===== config.mk =====
export PLATFORM = ihp-sg13g2
export DESIGN_NAME = instruction_fetch
export DESIGN_NICKNAME = d
export VERILOG_FILES = /design/src/rtl/cpu_pkg.sv /design/src/rtl/instruction_fetch.sv
export SDC_FILE = /design/constraint.sdc
export NUM_CORES = 1
export LEC_CHECK = 0
export BUFFER_PORTS_ARGS = -buffer_cell sg13g2_buf_2
export CORE_MARGIN = 24
export CORE_UTILIZATION = 52
export CTS_CLUSTER_SIZE = 4
export DETAILED_ROUTE_END_ITERATION = 16
export PLACE_DENSITY = 0.77
export SYNTH_ARGS = -nofsm -noshare
export SYNTH_HDL_FRONTEND = slang
export SYNTH_SLANG_ARGS = --single-unit

===== constraint.sdc =====
create_clock -name clk -period 1.4 [get_ports clk]
set_input_delay 0.14 -clock clk [delete_from_list [all_inputs] [get_ports clk]]
set_output_delay 0.14 -clock clk [all_outputs]
set_load 0.005 [all_outputs]

===== src/rtl/cpu_pkg.sv =====
// cpu_pkg: shared fetch-stage types and constants.
package cpu_pkg;
    localparam int WORD_W = 8;
    localparam logic [WORD_W-1:0] PC_RESET = '0;
    typedef enum logic [2:0] {S_IDLE, S_REQ, S_ISSUE, S_PCW1, S_PCW2} fetch_state_t;
endpackage


===== src/rtl/instruction_fetch.sv =====
// instruction_fetch: fetches from instruction memory, hands words to decode,
// and drives the two-cycle write sequence of program_counter.
module instruction_fetch
    import cpu_pkg::*;
#(
    parameter int ADDR_W  = 8,
    parameter int INSTR_W = WORD_W
) (
    input  logic               clk,
    input  logic               rst_n,
    input  logic [ADDR_W-1:0]  pc_value,
    output logic               pc_we,
    output logic [ADDR_W-1:0]  pc_next,
    output logic               mem_req,
    output logic [ADDR_W-1:0]  mem_addr,
    input  logic               mem_ack,
    input  logic [INSTR_W-1:0] mem_rdata,
    output logic               instr_valid,
    input  logic               instr_ready,
    output logic [INSTR_W-1:0] instr_data,
    output logic [ADDR_W-1:0]  instr_pc,
    input  logic               redirect_valid,
    input  logic [ADDR_W-1:0]  redirect_target,
    input  logic               halt,
    output logic               busy
);
    fetch_state_t       state_q, state_d;
    logic [INSTR_W-1:0] instr_data_q, instr_data_d;
    logic [ADDR_W-1:0]  instr_pc_q, instr_pc_d;
    logic [ADDR_W-1:0]  pc_next_q, pc_next_d;
    logic               redirect_pend_q, redirect_pend_d;
    logic [ADDR_W-1:0]  pend_target_q, pend_target_d;

    always_ff @(posedge clk or negedge rst_n) begin
        if (!rst_n) begin
            state_q         <= S_IDLE;
            instr_data_q    <= '0;
            instr_pc_q      <= '0;
            pc_next_q       <= ADDR_W'(PC_RESET);
            redirect_pend_q <= 1'b0;
            pend_target_q   <= '0;
        end else begin
            state_q         <= state_d;
            instr_data_q    <= instr_data_d;
            instr_pc_q      <= instr_pc_d;
            pc_next_q       <= pc_next_d;
            redirect_pend_q <= redirect_pend_d;
            pend_target_q   <= pend_target_d;
        end
    end

    always_comb begin
        state_d         = state_q;
        instr_data_d    = instr_data_q;
        instr_pc_d      = instr_pc_q;
        pc_next_d       = pc_next_q;
        redirect_pend_d = redirect_pend_q;
        pend_target_d   = pend_target_q;
        case (state_q)
            S_IDLE: if (!halt) state_d = S_REQ;
            S_REQ: begin
                if (redirect_valid) begin
                    redirect_pend_d = 1'b1;
                    pend_target_d   = redirect_target;
                end
                // A redirect seen during the read still waits for the ack; the data is dropped.
                if (mem_ack) begin
                    if (redirect_pend_d) begin
                        pc_next_d       = pend_target_d;
                        redirect_pend_d = 1'b0;
                        state_d         = S_PCW1;
                    end else begin
                        instr_data_d = mem_rdata;
                        instr_pc_d   = pc_value;
                        state_d      = S_ISSUE;
                    end
                end
            end
            S_ISSUE: begin
                if (redirect_valid) begin
                    pc_next_d = redirect_target;
                    state_d   = S_PCW1;
                end else if (instr_ready) begin
                    pc_next_d = instr_pc_q + ADDR_W'(1);
                    state_d   = S_PCW1;
                end
            end
            S_PCW1: begin
                if (redirect_valid) pc_next_d = redirect_target;
                state_d = S_PCW2;
            end
            S_PCW2: begin
                // Staying here keeps write-enable high so the counter writes the target too.
                if (redirect_valid) pc_next_d = redirect_target;
                else state_d = halt ? S_IDLE : S_REQ;
            end
            default: state_d = S_IDLE;
        endcase
    end

    assign mem_req     = state_q == S_REQ;
    assign mem_addr    = mem_req ? pc_value : '0;
    assign pc_we       = (state_q == S_PCW1) || (state_q == S_PCW2);
    assign pc_next     = pc_next_q;
    assign instr_valid = state_q == S_ISSUE;
    assign instr_data  = instr_data_q;
    assign instr_pc    = instr_pc_q;
    assign busy        = state_q != S_IDLE;
endmodule


==> results of run 1 <==
==> path summary, 6_finish.rpt <==
check / start / end / slack (ns) / cells past startpoint
min in group asynchronous: rst_n / instr_data[2]$_DFFE_PN0P_ / 0.13 / 1
hold / removal: mem_rdata[7] / instr_data[7]$_DFFE_PN0P_ / 0.11 / 2
setup / recovery: state_q[0]$_DFFE_PN0P_ / mem_addr[3] / 0.10 / 7
max in group asynchronous: rst_n / instr_pc[7]$_DFFE_PN0P_ / 0.82 / 3
hold reg to reg: pc_next[4]$_DFFE_PN0P_ / pc_next[4]$_DFFE_PN0P_ / 0.29 / 2
setup reg to reg: state_q[0]$_DFFE_PN0P_ / pc_next[0]$_DFFE_PN0P_ / 0.15 / 6
==> placed cells by master (no fill, tap or decap), drive strengths merged <==
cell    instances
a21o            3
a221oi          7
nand3           5
xor2            1
and3            1
o21ai          19
a21oi           8
nand2b          2
nor2           10
and4            1
nand2          14
mux2           26
nand4           1
nor3            3
inv            18
nor4            1
buf           101
xnor2           5
and2            9
dfrbpq         36
nor2b           3
or2             3
a22oi           7
==> power groups by stage <==
stage	combinational [W]	clock (W)	sequential, W
floorplan	0.00110	0	0.00232
global placement	0.00163	0	0.00237
detailed placement	0.00166	0	0.00238
CTS	0.00168	0.000495	0.00237
global route	0.00187	0.000529	0.00242
finish	0.00169	0.000481	0.00237
==> flip-flops by register name, summed over array words and instances (netlist names) <==
name,flops
pend_target_q,8
redirect_pend_q,1
instr_data,8
state_q,3
instr_pc,8
pc_next,8
==> worst max-delay path, stage by stage (launching register included) <==
cell and delay, ns:
dfrbpq_2 0.23, buf_8 0.10, nor2b_2 0.13, nand2_2 0.10
inv_2 0.07, buf_4 0.12, and2_1 0.10, buf_2 0.08
==> per-stage QoR <==
| stage | power, W | hold WS, ns | instance area, µm² | utilization [%] |
|---|---|---|---|---|
| after floorplan | 0.00342 | 0.237 | 3480 | - |
| after global placement | 0.00400 | 0.277 | 4140 | 63.9 |
| after detailed placement | 0.00404 | 0.287 | 4140 | 63.9 |
| after CTS | 0.00455 | 0.0935 | 4300 | 66.4 |
| after global routing | 0.00482 | 0.0847 | 4320 | 66.8 |
| final | 0.00454 | 0.106 | 4320 | 66.8 |
==> cells by family after synthesis <==
| kind of cell | count (synthesis) | share of synthesized area [%] |
|---|---|---|
| multiplexers | 26 | 13.5 |
| XOR/XNOR | 6 | 2.50 |
| AND/OR/NAND/NOR | 53 | 13.7 |
| AO/OA/AOI/OAI | 44 | 13.2 |
| buffers and inverters | 21 | 6.41 |
| flip-flops | 36 | 50.6 |
==> metal layers <==
metal	GRT usage, %	vias up	share of wire, %
Metal2	14.5	729	50
Metal4	0.346	0	2.9
Metal3	10.3	32	47
Metal5	0	-	0
Metal1	-	883	-
==> final cells by class <==
type | instances | area [µm²]
clock buffers | 9 | 131
clock inverters | 4 | 21.8
fillers | 322 | 2150
inverters | 14 | 83.5
multi-input cells | 129 | 1500
flip-flops and latches | 36 | 1770
repair buffers | 92 | 822
==> timing repair <==
| action | 4_1_cts | 5_1_grt |
|---|---|---|
| hold endpoints to repair | 0 | 0 |
| resized for setup | 3 | 3 |
| setup buffers | 0 | 2 |
| hold buffers | 0 | 0 |
| setup endpoints to repair | 8 | 8 |
==> key figures, run 1 <==
Drt
  • Total Metal3 wirelength after detailed routing: 3530 µm
  • Metal4 WL post-DR: 215 µm
  • Initial DRC count: 145
  • Count of antenna-violating nets left after detailed routing: 0
  • Number of vias in the routed layout: 1644
  • Detailed-routing wirelength on Metal2: 3780 µm
  • Remaining routing DRC violations: 0
  • Routed WL per cell: 26.5 µm
  • Ratio of routed vias to standard cells: 5.79
  • First-pass detailed-route iteration total: 4
  • WL final: 7530 µm

Logic synthesis
  • Cell taking the most area after synthesis: dfrbpq_1
  • Syn. warnings: 1
  • Leading cell types by total area after synthesis: dfrbpq_1 51%, mux2_1 14%, o21ai_1 4.9%, a221oi_1 2.9%, nand2_1 2.5%
  • Synthesized area divided by synthesized cell count: 18.7 µm²
  • Top cell types by occurrence after synthesis: 36 x dfrbpq_1, 26 x mux2_1, 19 x o21ai_1, 13 x inv_1, 12 x nand2_1
  • Post-synthesis sequential area ratio: 50.6%
  • Number of nets in the synthesized netlist: 216
  • Area share of the largest cell type after synthesis: 50.6%
  • Most common flop cell mapped by yosys: dfrbpq_1
  • #FFs+latches synth: 36
  • Distinct cells, synth: 32
  • Most frequently used cell type in the post-synthesis netlist: dfrbpq_1
  • Syn Std Cell Area: 3480 µm²
  • Cells after synthesis: 186

Clocking
  • TritonCTS Sinks: 36
  • Source-to-sink clock delay at the later pin of the worst-skew pair: 0.23 ns
  • TritonCTS clock tree: built
  • Clock transition at the registers of the reported paths: 0.04 ns
  • Number of buffers added by the clock tree synthesis step: 9
  • CTS max path bufs: 2
  • Clock Root Buffer: buf_4
  • Max H-tree Level: 3

Placement
  • Final estimated routing congestion in global placement: 0.570
  • Total instance count after detailed placement: 269
  • Setup slack after placement: 0.123 ns
  • Post-detail-place hpwl: 6150 µm
  • Port buffer count: 65

Power
  • Fraction of power consumed by combinational cells: 37.2%
  • Switching Fraction: 27.8%
  • Internal power contribution: 0.00328 W
  • Portion of total power attributed to sequential cells: 52.2%
  • Clock power share: 10.6%
  • Power per cell area: 1050 nW/µm²
  • Net switching power figure: 0.00126 W
  • Pleak: 163 nW
  • Maximum vdd drop: 7.02 mV

Finish
  • Post-Layout Cell Count: 284
  • Fraction of layout cells with a size suffix above 1: 32.0%
  • Synthesis-to-layout area growth: 24.1%
  • Post-layout net count: 312
  • Number of antenna cells inserted: 0

STA
  • Max-fanout violation count: 0
  • Final setup violation count: 0
  • Worst slew margin: 86.5%
  • Min Tclk post-route: 1.30 ns
  • Post-Route Setup TNS: 0 ns
  • Hold violation count in the final report: 0
  • Achievable Freq: 770 MHz
  • Clock skew after layout: 0.00650 ns
  • Actual transition at the worst max-transition pin: 0.338 ns
  • Setup WS post-layout: 0.102 ns
  • RSZ-0062 raised after global routing: no
  • Total count of max-transition violations in the final report: 0
  • Tcrit/Tclk final: 92.7%

Worst setup path
  • Data required time at the worst endpoint: 1.26 ns
  • Launching element type of the critical path: register
  • Worst EP arrival: 1.16 ns
  • Highest net fanout along the worst path: 8
  • Path type of the worst setup path: reg2out
  • Setup crit end kind: primary output

Floorplanning
  • Effective utilization at floorplan: 53.8%
  • Core Footprint: 6480 µm²
  • N_taps: 0
  • Die Span X: 130 µm
  • Die Ht: 130 µm
  • Count of standard-cell rows: 21
  • Floorplan die area: 16900 µm²
  • Number of top-level design ports: 66

Global route
  • Global route overflow: 0
  • Pin count of the biggest net entering global routing: 9
  • Total routing resource utilization after global routing: 6.18%
  • Number of antenna violations at the first check in global routing: 0
  • First-pass GRT wire length: 11600 µm
  • Number of global-route vias before repair: 1799

Status
  • Run status: complete, no violations

Hold path
  • Type of the tightest min-delay check: in2reg

Job
  • Max-capacitance violation count: 0
No activity file was read; power rests on OpenSTA's default activity.
==> inputs of run 2 (changes only) <==
--- a/config.mk
+++ b/config.mk
@@ -7,10 +7,10 @@
 export LEC_CHECK = 0
 export BUFFER_PORTS_ARGS = -buffer_cell sg13g2_buf_2
 export CORE_MARGIN = 24
-export CORE_UTILIZATION = 52
+export CORE_UTILIZATION = 40
 export CTS_CLUSTER_SIZE = 4
 export DETAILED_ROUTE_END_ITERATION = 16
-export PLACE_DENSITY = 0.77
+export PLACE_DENSITY = 0.61
 export SYNTH_ARGS = -nofsm -noshare
 export SYNTH_HDL_FRONTEND = slang
 export SYNTH_SLANG_ARGS = --single-unit
==> constraint.sdc (replaced) <==
create_clock -name clk -period 1.3 [get_ports clk]
set_input_delay 0.39 -clock clk [delete_from_list [all_inputs] [get_ports clk]]
set_output_delay 0.39 -clock clk [all_outputs]
set_load 0.005 [all_outputs]
==> run 2 against run 1 <==
Net effect:
- worst hold slack improved by 0.18 ns
- setup slack got worse by 0.11 ns
- power increased by 13%
- the flow now finishes with violations (setup timing)
- highest routed layer unchanged
- largest cell class unchanged
- clock power increased by 8.3%
- combinational power increased by 21%
- die area increased by 18%
==> key figures, run 2 (synthesis gave the netlist of run 1 again) <==
Drt
  • Initial DRC count: 55 (-62%)
  • Number of vias in the routed layout: 1694 (+3.0%)
  • WL final: 7890 µm (+4.7%)
  • Ratio of routed vias to standard cells: 5.78 (-0.12%)
  • First-pass detailed-route iteration total: 4 (unchanged)
  • Count of antenna-violating nets left after detailed routing: 0 (unchanged)
  • Routed WL per cell: 26.9 µm (+1.5%)
  • Remaining routing DRC violations: 0 (unchanged)

Clocking
  • Number of buffers added by the clock tree synthesis step: 9 (unchanged)
  • TritonCTS Sinks: 36 (unchanged)
  • Clock transition at the registers of the reported paths: 0.04 ns (about the same)
  • Source-to-sink clock delay at the later pin of the worst-skew pair: 0.23 ns (about the same)
  • Max H-tree Level: 3 (unchanged)
  • Clock Root Buffer: buf_4
  • Post-CTS Hold Fix Bufs: 0 (unchanged)
  • TritonCTS clock tree: built
  • CTS max path bufs: 2 (unchanged)

STA
  • Max-fanout violation count: 0 (unchanged)
  • Total count of max-transition violations in the final report: 0 (unchanged)
  • Setup WS post-layout: -0.00465 ns (-0.107 ns)
  • Worst slew margin: 92.0% (+5.5 points)
  • Final setup violation count: 3 (+3)
  • Achievable Freq: 766 MHz
  • Min Tclk post-route: 1.30 ns
  • Actual transition at the worst max-transition pin: 0.200 ns (-0.138 ns)
  • Tcrit/Tclk final: 100%
  • Clock skew after layout: 0.00622 ns (-0.000286 ns)
  • Hold violation count in the final report: 0 (unchanged)
  • RSZ-0062 raised after global routing: yes

Placement
  • Setup slack after placement: 0.0350 ns (-0.0877 ns)
  • Final estimated routing congestion in global placement: 0.575 (+0.84%)
  • Port buffer count: 65 (unchanged)
  • Post-place instance area: 4210 µm² (+1.7%)
  • Total instance count after detailed placement: 275 (+2.2%)
  • Post-detail-place hpwl: 6360 µm (+3.5%)

Worst setup path
  • Biggest cell delay along the critical path: 0.20 ns (-0.03 ns)
  • Highest net fanout along the worst path: 5 (-3)
  • Launch point of the worst path: state_q[0]$_DFFE_PN0P_
  • Worst Reg-to-Reg Cells: 7 (+1)
  • Crit-path cells: nor2b_2 -> nand2_2 -> inv_4 -> buf_8 -> and2_1 -> buf_2
  • Path type of the worst setup path: reg2out
  • Data required time at the worst endpoint: 0.91 ns (-0.35 ns)
  • Flop-to-flop setup slack: 0.12 ns (-0.03 ns)
  • Standard cell with the maximum stage delay on the critical path: dfrbpq_2
  • Reg2Reg Capture Point: pc_next[1]$_DFFE_PN0P_
  • Setup crit end kind: primary output
  • Origin of the critical flop-to-flop path: state_q[2]$_DFFE_PN0P_
  • Worst EP arrival: 0.91 ns (-0.25 ns)
  • Capture point of the critical path: mem_addr[3]
  • Launching element type of the critical path: register

Finish
  • Synthesis-to-layout area growth: 28.6%
  • Fraction of layout cells with a size suffix above 1: 35.8% (+3.8 points)
  • Most common cell after layout, fill and taps aside: buf_2
  • Post-layout net count: 321 (+2.9%)
  • Commonest cells after routing, fill and taps aside: 74 x buf_2, 34 x dfrbpq_1, 26 x mux2_1
  • Final Instance Area: 4480 µm² (+3.6%)
  • Number of antenna cells inserted: 0 (unchanged)
  • Post-Layout Cell Count: 293 (+3.2%)

Global route
  • Most heavily used metal layer in global routing: Metal2
  • Pin count of the biggest net entering global routing: 9 (unchanged)
  • Number of antenna violations at the first check in global routing: 0 (unchanged)
  • Metal2 layer usage reported by global route: 11.5% (-3.1 points)
  • Number of global-route vias before repair: 1922 (+6.8%)
  • First-pass GRT wire length: 12200 µm (+5.5%)
  • Total routing resource utilization after global routing: 5.65% (-0.53 points)
  • Global Route Metal4 Usage: 0% (-0.35 points)
  • Fraction of Metal3 tracks used by global routing: 11.1% (+0.73 points)
  • Global route overflow: 0 (unchanged)

Floorplanning
  • Number of top-level design ports: 66 (unchanged)
  • Die Span X: 141 µm (+8.8%)
  • N_taps: 0 (unchanged)
  • Count of standard-cell rows: 24 (+14%)
  • Floorplan die area: 20000 µm² (+18%)
  • Die Ht: 141 µm (+8.8%)
  • Core Footprint: 8450 µm² (+30%)
  • Effective utilization at floorplan: 41.2% (-13 points)

Hold path
  • Hold-critical path depth: 2 (unchanged)
  • Type of the tightest min-delay check: reg2reg

Power
  • Pleak: 275 nW (+69%)
  • Power after layout: 0.00511 W (+13%)
  • Maximum vdd drop: 14.6 mV (+110%)
  • Power per cell area: 1140 nW/µm² (+8.7%)

Status
  • Run status: complete, but fails checks
  • Violations in the final reports: setup timing

Job
  • Max-capacitance violation count: 0 (unchanged)
-- run 2: how the worst min path moves through the flow --
| stage | slack, ns | end | start |
|---|---|---|---|
| 3_5_place_dp | 0.28 | pc_next[1]$_DFFE_PN0P_ | pc_next[1]$_DFFE_PN0P_ |
| 4_1_cts | 0.29 | pc_next[1]$_DFFE_PN0P_ | pc_next[1]$_DFFE_PN0P_ |
| 5_1_grt | 0.30 | pc_next[3]$_DFFE_PN0P_ | pc_next[3]$_DFFE_PN0P_ |
| 2_1_floorplan | 0.27 | pc_next[1]$_DFFE_PN0P_ | pc_next[1]$_DFFE_PN0P_ |
| 3_3_place_gp | 0.28 | pc_next[1]$_DFFE_PN0P_ | pc_next[1]$_DFFE_PN0P_ |
| 6_report | 0.29 | pc_next[3]$_DFFE_PN0P_ | pc_next[3]$_DFFE_PN0P_ |
-- run 2: report_power, final --
| part | switching, W | internal (W) |
|---|---|---|
| registers | 0.000264 | 0.00227 |
| logic | 0.000907 | 0.00114 |
| clock network | 0.000258 | 0.000263 |
-- run 2: layout make-up --
| class | instances | area [µm²] |
|---|---|---|
| inverters | 14 | 92.5 |
| multi-input cells | 129 | 1510 |
| clock inverters | 4 | 21.8 |
| flip-flops and latches | 36 | 1770 |
| clock buffers | 9 | 131 |
| repair buffers | 101 | 956 |
| fillers | 495 | 3970 |
-- run 2: stage by stage --
stage	setup TNS [ns]	util, %	hold slack, ns
after floorplan	0	-	0.270
after global placement	0	49.8	0.277
after detailed placement	0	49.8	0.278
after CTS	-0.0257	52.5	0.290
after global routing	-0.545	53.0	0.304
final	-0.00574	53.0	0.289
-- run 2: worst max-delay path: cells and delay by family (launching register included) --
family	cells	cell delay (ns)
buffers and inverters	3	0.21
DFF	1	0.20
and+or+nand+nor	3	0.28
-- run 2: timing repair --
| item | 4_1_cts | 5_1_grt |
|---|---|---|
| cloned | 0 | 0 |
| setup buffers | 2 | 3 |
| pin swaps | 8 | 0 |
| setup endpoints to repair | 11 | 11 |
| gates resized for setup | 12 | 7 |
-- run 2: per-layer routing --
metal	part of all wire, %	wire [µm]
Metal2	44	3460
Metal3	55	4360
Metal4	0.79	62
Metal5	0	0
